===== src/rtl/spi_pkg.sv =====
// rtl/spi_pkg.sv - shared SPI encodings and defaults
package spi_pkg;

  typedef enum logic [1:0] {
    IDLE  = 2'd0,
    SHIFT = 2'd1,
    DONE  = 2'd2
  } state_t;

  // Mode constants are {CKP, CPH}
  localparam logic [1:0] MODE0 = 2'b00;
  localparam logic [1:0] MODE1 = 2'b01;
  localparam logic [1:0] MODE2 = 2'b10;
  localparam logic [1:0] MODE3 = 2'b11;

  localparam int DEFAULT_WIDTH = 8;

endpackage


===== src/rtl/spi_sync.sv =====
// rtl/spi_sync.sv - flop-chain synchronizer for one asynchronous input
module spi_sync #(
  parameter int   SYNC_STAGES = 2,
  parameter logic RST_VAL     = 1'b0
) (
  input  logic clk_i,
  input  logic rst_ni,
  input  logic d_i,
  output logic q_o
);

  logic [SYNC_STAGES-1:0] sync_q;

  always_ff @(posedge clk_i or negedge rst_ni) begin
    if (!rst_ni) begin
      sync_q <= {SYNC_STAGES{RST_VAL}};
    end else begin
      sync_q <= (sync_q << 1) | SYNC_STAGES'(d_i);
    end
  end

  assign q_o = sync_q[SYNC_STAGES-1];

endmodule


===== src/rtl/spi_receptor.sv =====
// rtl/spi_receptor.sv - oversampling SPI responder, all four CKP/CPH modes
module spi_receptor
  import spi_pkg::*;
#(
  parameter int WIDTH       = DEFAULT_WIDTH,
  parameter int SYNC_STAGES = 2
) (
  input  logic             CLK,
  input  logic             RESET,
  input  logic             CKP,
  input  logic             CPH,
  input  logic             SCK,
  input  logic             CS,
  input  logic             MOSI,
  input  logic [WIDTH-1:0] DATAINPUT,
  output logic             MISO,
  output logic [WIDTH-1:0] DATAOUT,
  output logic             VALID,
  output logic             BUSY
);

  localparam int              CW   = $clog2(WIDTH) + 1;
  localparam logic [CW-1:0]   LAST = CW'(WIDTH - 1);

  logic sck_s, cs_s, mosi_s;
  logic sck_prev_q, cs_prev_q;
  logic sck_rise, sck_fall, lead_e, trail_e, sample_e, shift_e, cs_fall;

  state_t           state_q, state_d;
  logic [CW-1:0]    cnt_q, cnt_d;
  logic [WIDTH-1:0] rx_q, rx_d, rx_next;
  logic [WIDTH-1:0] tx_q, tx_d, tx_load;
  logic [WIDTH-1:0] dout_q, dout_d;
  logic             miso_q, miso_d;

  spi_sync #(.SYNC_STAGES(SYNC_STAGES), .RST_VAL(1'b0)) u_sync_sck
    (.clk_i(CLK), .rst_ni(RESET), .d_i(SCK), .q_o(sck_s));
  spi_sync #(.SYNC_STAGES(SYNC_STAGES), .RST_VAL(1'b1)) u_sync_cs
    (.clk_i(CLK), .rst_ni(RESET), .d_i(CS), .q_o(cs_s));
  spi_sync #(.SYNC_STAGES(SYNC_STAGES), .RST_VAL(1'b0)) u_sync_mosi
    (.clk_i(CLK), .rst_ni(RESET), .d_i(MOSI), .q_o(mosi_s));

  assign sck_rise = sck_s & ~sck_prev_q;
  assign sck_fall = ~sck_s & sck_prev_q;
  assign lead_e   = CKP ? sck_fall : sck_rise;
  assign trail_e  = CKP ? sck_rise : sck_fall;
  assign sample_e = CPH ? trail_e : lead_e;
  assign shift_e  = CPH ? lead_e : trail_e;
  assign cs_fall  = ~cs_s & cs_prev_q;

  assign rx_next = (rx_q << 1) | WIDTH'(mosi_s);
  // With CPH=0 the MSB is presented at frame start, so tx holds the remaining bits
  assign tx_load = CPH ? DATAINPUT : (DATAINPUT << 1);

  always_ff @(posedge CLK or negedge RESET) begin
    if (!RESET) begin
      sck_prev_q <= 1'b0;
      cs_prev_q  <= 1'b1;
      state_q    <= IDLE;
      cnt_q      <= '0;
      rx_q       <= '0;
      tx_q       <= '0;
      dout_q     <= '0;
      miso_q     <= 1'b0;
    end else begin
      sck_prev_q <= sck_s;
      cs_prev_q  <= cs_s;
      state_q    <= state_d;
      cnt_q      <= cnt_d;
      rx_q       <= rx_d;
      tx_q       <= tx_d;
      dout_q     <= dout_d;
      miso_q     <= miso_d;
    end
  end

  always_comb begin
    state_d = state_q;
    cnt_d   = cnt_q;
    rx_d    = rx_q;
    tx_d    = tx_q;
    dout_d  = dout_q;
    miso_d  = miso_q;
    case (state_q)
      IDLE: begin
        cnt_d  = '0;
        miso_d = 1'b0;
        if (cs_fall) begin
          state_d = SHIFT;
          tx_d    = tx_load;
          miso_d  = CPH ? 1'b0 : DATAINPUT[WIDTH-1];
        end
      end
      SHIFT: begin
        // A final sample coinciding with CS release still completes the frame
        if (sample_e && cnt_q == LAST) begin
          rx_d    = rx_next;
          dout_d  = rx_next;
          cnt_d   = cnt_q + 1'b1;
          state_d = DONE;
        end else if (cs_s) begin
          state_d = IDLE;
          cnt_d   = '0;
          miso_d  = 1'b0;
        end else if (sample_e) begin
          rx_d  = rx_next;
          cnt_d = cnt_q + 1'b1;
        end else if (shift_e && (CPH || cnt_q != '0)) begin
          miso_d = tx_q[WIDTH-1];
          tx_d   = tx_q << 1;
        end
      end
      DONE: begin
        cnt_d = '0;
        tx_d  = tx_load;
        if (!CPH) miso_d = DATAINPUT[WIDTH-1];
        if (cs_s) begin
          state_d = IDLE;
          miso_d  = 1'b0;
        end else begin
          state_d = SHIFT;
        end
      end
      default: state_d = IDLE;
    endcase
  end

  assign MISO    = miso_q;
  assign DATAOUT = dout_q;
  assign VALID   = (state_q == DONE);
  assign BUSY    = (state_q != IDLE);

endmodule


===== config.mk =====
export PLATFORM = ihp-sg13g2
export DESIGN_NAME = spi_receptor
export DESIGN_NICKNAME = d
export VERILOG_FILES = /design/src/rtl/spi_pkg.sv /design/src/rtl/spi_sync.sv /design/src/rtl/spi_receptor.sv
export SDC_FILE = /design/constraint.sdc
export NUM_CORES = 1
export LEC_CHECK = 0
export BUFFER_PORTS_ARGS = -buffer_cell sg13g2_buf_2
export CAP_MARGIN = 5
export CORE_UTILIZATION = 50
export DETAILED_ROUTE_END_ITERATION = 12
export GPL_ROUTABILITY_DRIVEN = 0
export GPL_TIMING_DRIVEN = 0
export PLACE_DENSITY_LB_ADDON = 0.1
export SKIP_CTS_REPAIR_TIMING = 1
export SYNTH_ARGS = -nofsm -noshare
export SYNTH_HDL_FRONTEND = slang
export SYNTH_SLANG_ARGS = --single-unit

===== constraint.sdc =====
create_clock -name CLK -period 1.2 [get_ports CLK]
set_input_delay 0.06 -clock CLK [delete_from_list [all_inputs] [get_ports CLK]]
set_output_delay 0.06 -clock CLK [all_outputs]
set_load 0.05 [all_outputs]

======== Yosys cells after proc, flatten, opt, wreduce, memory -nomap -nowiden ========
Cells that the tools add are included.
Widths: inputs -> output; s select.
cells by class
  equality and inequality tests ........... 14
  add/subtract/negate cells ............... 1
  mux-type cells .......................... 32
  bitwise logic cells ..................... 10
  reduce and logical (&&, ||, !) cells .... 16
operator list
  kind                 count
  $mux 8               6
  $pmux 8 s3           1
  $mux 7               3
  $mux 1               13
  $mux 4               3
  $ne 2x2->1 const B   6
  $ne 3x2->1 const B   4
  $or 8x1->8           1
  $pmux 4 s2           1
  $mux 2               3
  $or 2x1->2           3
  $pmux 2 s3           1
  $reduce_and 2->1     3
  $reduce_and 6->1     1
  $reduce_bool 2->1    3
  $reduce_and 5->1     1
  $add 4x1->4 const B  1
  $eq 4x3->1 const B   1
  $ne 4x3->1 const B   1
  $reduce_bool 4->1    1
  $and 1x1->1          3
  $not 1->1            3
  $pmux 1 s3           1
  $reduce_and 3->1     1
  7 further kinds      8
word-level totals
  word-level logic and storage cells ...... 84
  input port bits ......................... 15
  bits in registers ....................... 38
  output and inout bits ................... 11

======== Longest topological paths before layout ========
Gate-level depths: netlist of run 1.
  depth in word-level cells ............... 10
  gate-level depth with buffers ........... 7
  mapped depth without buffers ............ 5

======== Modules after synthesis ========
A second synthesis of run 1 with hierarchy kept.
unflattened totals
  cell total of the unflattened synthesis .. 166
  area, all modules ....................... 3,307.5 sq um
by module, submodules not included
  module                       area an instance (sq um)  cells an instance  times used  seq. area each (sq um)
  spi_receptor                 2,999.1                   158                1           1,567.6
  spi_sync at u_sync_mosi ...  98.0                      2                  2           98.0
  spi_sync at u_sync_cs        112.5                     4                  1           98.0

======== Worst setup path before layout of run 1 ========
OpenSTA, ideal clock, no wires.
  path type ............................... reg2reg
  from .................................... register state_q[1]
  to ...................................... register tx_q[1]
  slack ................................... -0.076 ns
  cell stages (with the launch flop) ...... 6
  data required time ...................... 1.078 ns
  arrival time ............................ 1.154 ns
  buffers on the path ..................... 1
  period minus slack after synthesis ...... 1.276 ns
  cells stage by stage .................... dfrbpq_1 buf_4 nor2b_1 a21oi_1 nor2_2 mux2_1
between the ends
  cells in the longest elaborated chain, start to end .. 3
  elaborated cells between the ends (all ways) .. 11
  those cells by class .................... eq/ne (7); mux (1); reduce/logical (3)
ends and longest elaborated chain
  element                      line                RTL
  from (decl)                  spi_receptor.sv:29  state_t state_q, state_d;
  from (signal assigned)       spi_receptor.sv:68  state_q <= state_d;
  $eq 2x2->1 *                 n/a
  via VALID                    spi_receptor.sv:18  output logic VALID,
  $reduce_bool 3->1 (no line)  n/a
  $reduce_and 6->1 (no line)   n/a
  to (signal assigned)         spi_receptor.sv:71  tx_q <= tx_d;
  to (decl)                    spi_receptor.sv:32  logic [WIDTH-1:0] tx_q, tx_d, tx_load;
Mark *: on every way through the listed nets, which the timed path passes. The rest lies on a longest branch.
A chain may end at the register's enable or synchronous reset.

======== Worst setup path in the final report of run 1 ========
  from .................................... register u_sync_sck.sync_q[1]
  to ...................................... register tx_q[3]
between the ends
  cells in the longest elaborated chain, start to end .. 7
  elaborated cells between the ends (all ways) .. 13
  those cells by class .................... eq/ne (3); mux (4); bitwise (3); reduce/logical (3)
ends and longest elaborated chain
  element                               line                                     RTL
  from (decl)                           spi_sync.sv:12                           logic [SYNC_STAGES-1:0] sync_q;
  from (signal assigned)                spi_sync.sv:16                           sync_q <= {SYNC_STAGES{RST_VAL}};
  from (signal assigned)                spi_sync.sv:18                           sync_q <= (sync_q << 1) | SYNC_STAGES'(d_i);
  $not 1->1                             spi_receptor.sv:44                       assign sck_fall = ~sck_s & sck_prev_q;
  $and 1x1->1                           spi_receptor.sv:44
  $mux 1 (on tied branches)             spi_receptor.sv:46, spi_receptor.sv:45
  $mux 1 (on tied branches)             spi_receptor.sv:48, spi_receptor.sv:47
  $logic_and 1x1->1 (on tied branches)  spi_receptor.sv:108, spi_receptor.sv:96
  $ne 2x2->1 (no line)                  n/a
  $reduce_and 6->1 (no line) *          n/a
Every way passes the cells marked *; elsewhere a longest branch is shown, timed or not.

==> results.md, run 1 <==
- Fmax: 858 MHz
- Max-fanout violation count: 0
- Die area: between 10000 and 15000 sq um
- Number of synthesized register bits: 38
- # IOs: 26
- Setup TNS: 0 ns
- Post-DP Area: around 3600 sq um
- Max IR drop VDD: 8400 uV
- Wirelength, routed: about 5700 um
- Max-slew violation count: 0
- Die Y: roughly 120 um
- WP data arrival: around 1.3 ns
- Crit-path slowest cell: a221oi_1
- Count of input and output buffers: 25
- Synth area leaders: dfrbpq_1 58%, mux2_1 15%, a21oi_1 5.9%
- Mapped cell area: around 3200 sq um
- P_leak: between 0.15 and 0.2 uW
- Hold depth: 3
- GRT overflow: 0
- Post-layout nets: 250
- Reg clk slew, reported paths: 0.04 ns
- Family with the most delay on the worst path: multiplexers
- Hold Vio Cnt, Final: 0
- Most frequent cells in the layout: 34 x dfrbpq_1, 33 x buf_1, 29 x buf_2
- GRT Util Overall: under 10%
- Drt via density: around 6
- Fin cells: between 200 and 250
- Largest net degree at the start of global routing: 9
- Share of cells above drive strength 1: about 26%
- Clock buffer depth: 2
- Die X-Extent: 115 um
- Vias in the first global route: ~1400
- Initial DRC Count: a little over 90
- Cells after Synth: 159
- DR DRC count: 0
- Slew at the pin closest to its max-slew limit: 0.238 ns
- Core area: ~6000 sq um
- Most common cell on crit path: mux2_1
- Final core occ: about two thirds
- Commonest non-fill, non-tap cell in the layout: dfrbpq_1
- CP endpoint kind: flip-flop
- Crit path largest cell delay: ~0.24 ns
- Hpwl dp: about 4100 um
- Placed Instances: 199
- Clock sink count: 38
- Final worst path period share: 97.1%
- Initial Util: a little over half
- Share of the synthesized area in the top cell type: between 50% and 60%
- CTS buffer count: 9
- Crit path buffers/inverters: 3
- CTS tree: built
- Tmin final: approximately 1.2 ns
- Status: finished, final reports clean
- Max cap viols: 0
- Routed via count: ~1400
- Synthesized Nets: between 150 and 200
- Compound-cell area share of the yosys netlist: around 8.7%
- Highest fanout seen on the critical path: 8
- # Taps: 0
- Crit path depth: 8
- Syn avg cell area: 20.2 sq um
- Antenna diode count: 0
- Min-Delay Path Class: input pin to flip-flop
- Post-DR wirelength/cell: ~24 um
- Worst path required time: around 1.3 ns
- Antenna viol nets, final: 0
- Mux cell area share after synthesis: 15.2%
- Worst path cell trace: buf_1, nor2b_2, buf_2, mux2_1, a221oi_1, nor2_2, buf_8, mux2_1
- PD cells: between 600 and 700 nW/um^2
- Row Count: 20
- Worst Skew: 0.00448 ns
- YS warnings: 1
- Final setup fails: 0
- Htree depth: 3
- Total power: between 2000 and 3000 uW
- Worst skew pair latency: 0.22 ns
- Post-synthesis xor/xnor area fraction: less than 1%
- Root buf cell: buf_4
- Worst reg2reg path depth: 8
- Non-Filler Cell Area, Final: ~4000 sq um
- Synth cell types: 25
- Cell taking the most area after synthesis: dfrbpq_1
- DRT Pass-1 Iters: 4
- Sequential area share after synthesis: just under 60%
- WS Path Type: flip-flop to flip-flop
- Simple-gate share of the synthesized area: a little over an eighth
- Initial antenna violation count: 0
- Rel. slew slack: roughly nine tenths
- Area grow syn2layout: 25.1%
- Largest family of logic cells by synthesized area: multiplexers
- Total of fill cells in the finished design: roughly 280
- Startpoint types: flip-flop
- Global-route wire length before repair: about 8700 um
==> tightest hold or removal path: stages <==
cell and delay, ns:
buf_2 0.06, and3_1 0.08, mux2_1 0.11
==> layer usage <==
layer	global-route usage [%]	wire [um]
Metal5	0	0
Metal4	0	135
Metal2	15.1	3220
Metal3	8.96	2370
==> through the flow <==
stage	setup WS [ns]	hold WS [ns]
floorplan	0.115	0.0922
global route	-0.0190	0.130
finish	0.0346	0.121
detailed placement	-0.320	0.152
CTS	-0.346	-0.0823
global placement	-0.0381	0.152
==> final cells by class <==
| type | instances | area, sq um | share of cell area [%] |
|---|---|---|---|
| flip-flops and latches | 38 | 1870 | 46.4 |
| multi-input cells | 107 | 1260 | 31.2 |
| repair buffers | 67 | 660 | 16.4 |
| clock buffers | 9 | 131 | 3.24 |
| plain buffers | 6 | 61.7 | 1.53 |
| inverters | 6 | 36.3 | 0.901 |
| clock inverters | 2 | 10.9 | 0.270 |
==> registers in the layout, summed over array words and instances, names as in the netlist <==
| register | cells |
|---|---|
| rx_q | 7 |
| tx_q | 8 |
| state_q | 2 |
| u_sync_cs.sync_q | 2 |
| u_sync_sck.sync_q | 2 |
| sck_prev_q | 1 |
| DATAOUT | 8 |
| MISO | 1 |
| cs_prev_q | 1 |
| u_sync_mosi.sync_q | 2 |
| cnt_q | 4 |
==> cell usage after synthesis, drive strengths merged <==
cell	n
and3	1
buf	8
nor3	2
a22oi	2
dfrbpq	38
inv	6
a221oi	2
o21ai	3
or2	1
nand4	4
a21oi	21
nand3	7
mux2	27
xnor2	1
nor2b	10
nor2	15
nand2b	3
nand2	5
nor4	1
a21o	1
nand3b	1
==> where the power goes <==
part,switching [uW],internal [uW]
combinational,125,161
sequential,50.2,1870
clock,277,279
==> path summary, 6_finish.rpt <==
path / from / to / slack (ns)
setup / recovery: u_sync_sck.sync_q[1] / tx_q[3] / 0.03
hold / removal: DATAINPUT[0] / tx_q[0] / 0.12
setup reg to reg: u_sync_sck.sync_q[1] / tx_q[3] / 0.03
hold reg to reg: u_sync_cs.sync_q[0] / u_sync_cs.sync_q[1] / 0.19
max in group asynchronous: RESET / DATAOUT[5] / 0.54
min in group asynchronous: RESET / rx_q[2] / 0.29
==> cell families after synthesis <==
group	Yosys count
xor+xnor	1
compound gates	29
flops	38
simple gates	50
mux	27
buf+inv	14
No activity file was read; power rests on OpenSTA's default activity.
==> run 2: changes to the inputs <==
CELL_PAD_IN_SITES_DETAIL_PLACEMENT = 1   (was not set)
CELL_PAD_IN_SITES_GLOBAL_PLACEMENT = 2   (was not set)
CORE_UTILIZATION = 40   (was 50)
==> run 2 against run 1 <==
Compared with the run above: via count down 3.8%; clock skew grew 0.0040 ns; core utilization shrank 14 points; sequential cell count unchanged; largest cell class unchanged; largest power group unchanged.
==> results.md, run 2 (same netlist as run 1, synthesis figures left out) <==
- Share of cells above drive strength 1: 26.6%
- Highest fanout seen on the critical path: 8
- Max-fanout violation count: 0
- Worst skew pair latency: about 0.23 ns
- DR DRC count: 0
- Max IR drop VDD: 5690 uV
- Initial antenna violation count: 0
- Die area: 15600 sq um
- # IOs: 26
- Hpwl dp: around 4500 um
- RSZ-0062 raised after global routing: yes
- # Taps: 0
- Routed via count: 1356
- RR Startpoint: sck_prev_q
- Worst path required time: roughly 1.3 ns
- Largest net degree at the start of global routing: 9
- Crit path depth: 8
- Wirelength, routed: 6330 um
- Setup WS pre-CTS: -0.376 ns
- Min-Delay Path Class: input pin to flip-flop
- Antenna diode count: 0
- Hold Startpoint: DATAINPUT[0]
- Worst Skew: between 0.008 and 0.009 ns
- CTS buffer count: 9
- Worst reg2reg path depth: 8
- P_leak: about 0.24 uW
- Die X-Extent: 125 um
- Worst path cell trace: nor2b_2, mux2_1, buf_8, buf_16, nand4_1, buf_4, buf_16, mux2_1
- Worst R2R End: DATAOUT[1]
- Post-layout nets: 244
- Max cap viols: 0
- Area grow syn2layout: 26.7%
- Hold depth: 3
- Launch point of the worst path: sck_prev_q
- Final setup fails: 0
- Hold Slack: ~0.12 ns
- Initial Util: just over 40%
- Non-Filler Cell Area, Final: 4080 sq um
- Hold Crit Endpoint: tx_q[0]
- Fmax: roughly 840 MHz
- Hold Vio Cnt, Final: 0
- Root buf cell: buf_4
- Htree depth: 3
- Drt via density: ~5.9
- Max-slew violation count: 0
- Tmin final: approximately 1.2 ns
- DRT Pass-1 Iters: 4
- Slew at the pin closest to its max-slew limit: approximately 0.26 ns
- GRT overflow: 0
- Metal2 WL: 3600 um
- Count of input and output buffers: 25
- Die Y: around 120 um
- Clock sink count: 38
- Reg clk slew, reported paths: ~0.040 ns
- Post-route setup slack: a little over 0.005 ns
- GRT Util Overall: between 5 and 6%
- CP endpoint kind: flip-flop
- Reg2Reg Setup Slack: a little over 0.005 ns
- Metal3 WL: roughly 2600 um
- Vias in the first global route: between 1500 and 2000
- Metal4 wire len: roughly 90 um
- Family with the most delay on the worst path: buffers and inverters
- Rel. slew slack: 89.6%
- CTS tree: built
- Final core occ: between 50% and 60%
- PD cells: 688 nW/um^2
- Startpoint types: flip-flop
- Setup TNS: 0 ns
- Crit path largest cell delay: roughly 0.20 ns
- WS Path Type: flip-flop to flip-flop
- Final worst path period share: 99.6%
- Core area: 7760 sq um
- WP data arrival: 1.30 ns
- Post-DR wirelength/cell: between 20 and 30 um
- Clock buffer depth: 2
- Commonest non-fill, non-tap cell in the layout: dfrbpq_1
- Antenna viol nets, final: 0
- Global-route wire length before repair: ~9700 um
- Initial DRC Count: 64
- Crit path buffers/inverters: 4
- Most frequent cells in the layout: 34 x dfrbpq_1, 29 x buf_2, 27 x mux2_1
- Crit-path slowest cell: dfrbpq_2
- Post-DP Area: between 3000 and 4000 sq um
- Row Count: 23
- Total of fill cells in the finished design: between 400 and 500
- Status: finished, final reports clean
run 2: cell types whose count changed in the layout (fill, tap and decap cells not counted):
cell and delta:
buf_1 -8, buf_16 +3, buf_8 -1, mux2_1 +1
mux2_2 -1
run 2: worst register-to-register path, stage by stage (launching register included):
cell      delay (ns)
dfrbpq_2        0.20
nor2b_2         0.12
mux2_1          0.13
buf_8           0.08
buf_16          0.07
nand4_1         0.13
buf_4           0.13
buf_16          0.08
mux2_1          0.14
run 2: worst max-delay path by stage:
stage | end
after floorplan | tx_q[1]
after global placement | tx_q[3]
after detailed placement | tx_q[6]
after CTS | tx_q[6]
after global routing | DATAOUT[1]
final | DATAOUT[1]
run 2: through the flow:
| step | power (uW) | std cells |
|---|---|---|
| 6_report | 2810 | 229 |
| 5_1_grt | 2920 | 229 |
| 4_1_cts | 2770 | 209 |
| 3_5_place_dp | 2190 | 198 |
| 3_3_place_gp | 2170 | 184 |
| 2_1_floorplan | 2100 | 159 |
run 2: report_power, final:
part,internal [uW],switching [uW]
sequential,1870,50.4
clock,280,298
combinational,174,130
total,2330,478
run 2: layout make-up:
| class | count | area (sq um) | share of cell area, % |
|---|---|---|---|
| Sequential cell | 38 | 1870 | 45.8 |
| Clock buffer | 9 | 131 | 3.20 |
| Multi-Input combinational cell | 107 | 1260 | 30.8 |
| Timing Repair Buffer | 60 | 682 | 16.7 |
| Clock inverter | 2 | 10.9 | 0.267 |
| Inverter | 6 | 36.3 | 0.890 |
| Buffer | 7 | 94.3 | 2.31 |
run 2: metal layers:
layer | vias to the layer above | track usage [%] | share of wire (%)
Metal5 | - | 0 | 0
Metal4 | 0 | 0 | 1.4
Metal3 | 18 | 9.64 | 42
Metal2 | 605 | 14.6 | 57
Metal1 | 733 | - | -
==> run 3: changes to the inputs <==
PLACE_DENSITY = 0.89   (was not set)
PLACE_DENSITY_LB_ADDON = not set   (was 0.1)
==> run 3 against run 2 <==
Compared with the run above: critical path depth unchanged; sequential power about the same; clock power decreased by 0.7%; sequential cell count unchanged; core utilization decreased by 0.94 points; clock-buffer cell count unchanged; first-iteration DRC count increased by 19%; cell count decreased by 2.6%; highest routed layer unchanged; die area unchanged; largest cell class unchanged; hold slack got worse by 0.00075 ns; sequential share of layout area increased by 0.78 points; largest power group unchanged; critical path type unchanged; via count increased by 3.9%.
==> results.md, run 3 (same netlist as run 1, synthesis figures left out) <==
- Max-fanout violation count: 0
- Worst Skew: 0.00911 ns
- Vias in the first global route: 1466
- RR Startpoint: u_sync_sck.sync_q[1]
- Highest fanout seen on the critical path: 8
- Tmin final: approximately 1.2 ns
- Initial DRC Count: 76
- Fin cells: 223
- DRT Pass-1 Iters: 4
- Htree depth: 3
- Antenna viol nets, final: 0
- Clock sink count: 38
- Startpoint types: flip-flop
- Hpwl dp: between 4000 and 5000 um
- Status: finished, final reports clean
- Fmax: about 840 MHz
- Die Y: 125 um
- Post-DR wirelength/cell: slightly below 30 um
- Hold Vio Cnt, Final: 0
- Final worst path period share: between 90 and 100%
- Hold depth: 3
- Worst path required time: around 1.3 ns
- Wirelength, routed: 6460 um
- Clock buffer depth: 2
- Routed via count: 1409
- Min-Delay Path Class: input pin to flip-flop
- # IOs: 26
- Row Count: 23
- Drt via density: 6.32
- DR DRC count: 0
- Max-slew violation count: 0
- Die area: 15600 sq um
- Slew at the pin closest to its max-slew limit: 0.259 ns
- Hold Crit Endpoint: tx_q[0]
- Core area: 7760 sq um
- Hold Startpoint: DATAINPUT[0]
- Share of cells above drive strength 1: between 20% and 30%
- Max cap viols: 0
- Most frequent cells in the layout: 35 x dfrbpq_1, 29 x buf_2, 27 x mux2_1
- WP data arrival: ~1.3 ns
- Initial antenna violation count: 0
- Antenna diode count: 0
- GRT overflow: 0
- Final setup fails: 0
- Post-layout nets: roughly 240
- Worst R2R End: DATAOUT[5]
- Initial Util: about two fifths
- CTS tree: built
- PD cells: approximately 700 nW/um^2
- Count of input and output buffers: 25
- P_leak: around 0.24 uW
- WS Path Type: flip-flop to flip-flop
- Reg clk slew, reported paths: ~0.05 ns
- Post-route setup slack: approximately 0.016 ns
- RSZ-0062 raised after global routing: yes
- Worst skew pair latency: ~0.23 ns
- Largest net degree at the start of global routing: 9
- Global-route wire length before repair: roughly 9400 um
- Placed Instances: just under 200
- GRT Util Overall: under 10%
- Die X-Extent: 125 um
- Area grow syn2layout: 24.5%
- Commonest non-fill, non-tap cell in the layout: dfrbpq_1
- Root buf cell: buf_4
- CP endpoint kind: flip-flop
- # Taps: 0
- Worst reg2reg path depth: 8
- Reg2Reg Setup Slack: ~0.016 ns
- CTS buffer count: 9
- Rel. slew slack: approximately nine tenths
- Setup WS pre-CTS: -0.311 ns
- Max IR drop VDD: 4600 uV
run 3: changes by cell type in the layout (fill, tap and decap cells not counted):
| cell | before | now |
|---|---|---|
| dfrbpq_2 | 4 | 3 |
| buf_4 | 11 | 12 |
| nand2b_2 | 0 | 1 |
| nand2b_1 | 3 | 2 |
| buf_16 | 3 | 2 |
| buf_1 | 25 | 19 |
| inv_2 | 2 | 1 |
| inv_1 | 6 | 7 |
| dfrbpq_1 | 34 | 35 |
run 3: worst max path at each step:
| stage | endpoint | cells past startpoint | start | slack (ns) |
|---|---|---|---|---|
| after floorplan | tx_q[1] | 5 | state_q[1] | 0.11 |
| after global placement | tx_q[0] | 5 | cnt_q[0] | -0.08 |
| after detailed placement | DATAOUT[1] | 8 | u_sync_sck.sync_q[1] | -0.31 |
| after CTS | DATAOUT[1] | 8 | u_sync_sck.sync_q[1] | -0.34 |
| after global routing | DATAOUT[1] | 8 | sck_prev_q | -0.06 |
| final | DATAOUT[5] | 8 | u_sync_sck.sync_q[1] | 0.02 |
run 3: layout make-up:
class	count	area [sq um]
Fill cell	502	3760
Sequential cell	38	1870
Multi-Input combinational cell	107	1260
Timing Repair Buffer	54	617
Clock buffer	9	131
Buffer	7	85.3
Inverter	6	34.5
Clock inverter	2	10.9
run 3: worst max-delay path: stages (launching register included):
cell and delay [ns]:
dfrbpq_2 0.20, nor2b_2 0.13, mux2_1 0.13, buf_8 0.09, buf_16 0.07, nand4_1 0.11, buf_4 0.13, buf_16 0.08
mux2_1 0.13
run 3: metal layers:
metal	wire length, um	GRT usage, %
Metal4	52	0.123
Metal3	2480	7.66
Metal2	3930	15.6
Metal5	0	0
run 3: where the power goes:
group          switching (uW)  internal, uW  total, uW
clock                     294           280        574
combinational             125           162        287
sequential               53.8          1870       1930
run 3: metrics by stage:
| step | utilization, % | hold WS [ns] | instance area (sq um) | TNS (ns) | total power (uW) |
|---|---|---|---|---|---|
| floorplan | - | 0.0922 | 3220 | 0 | 2100 |
| global placement | 44.4 | 0.153 | 3450 | -0.641 | 2160 |
| detailed placement | 45.7 | 0.155 | 3550 | -5.31 | 2190 |
| CTS | 47.6 | -0.0794 | 3690 | -5.88 | 2750 |
| global route | 51.6 | 0.113 | 4010 | -0.765 | 2900 |
| finish | 51.6 | 0.114 | 4010 | 0 | 2790 |
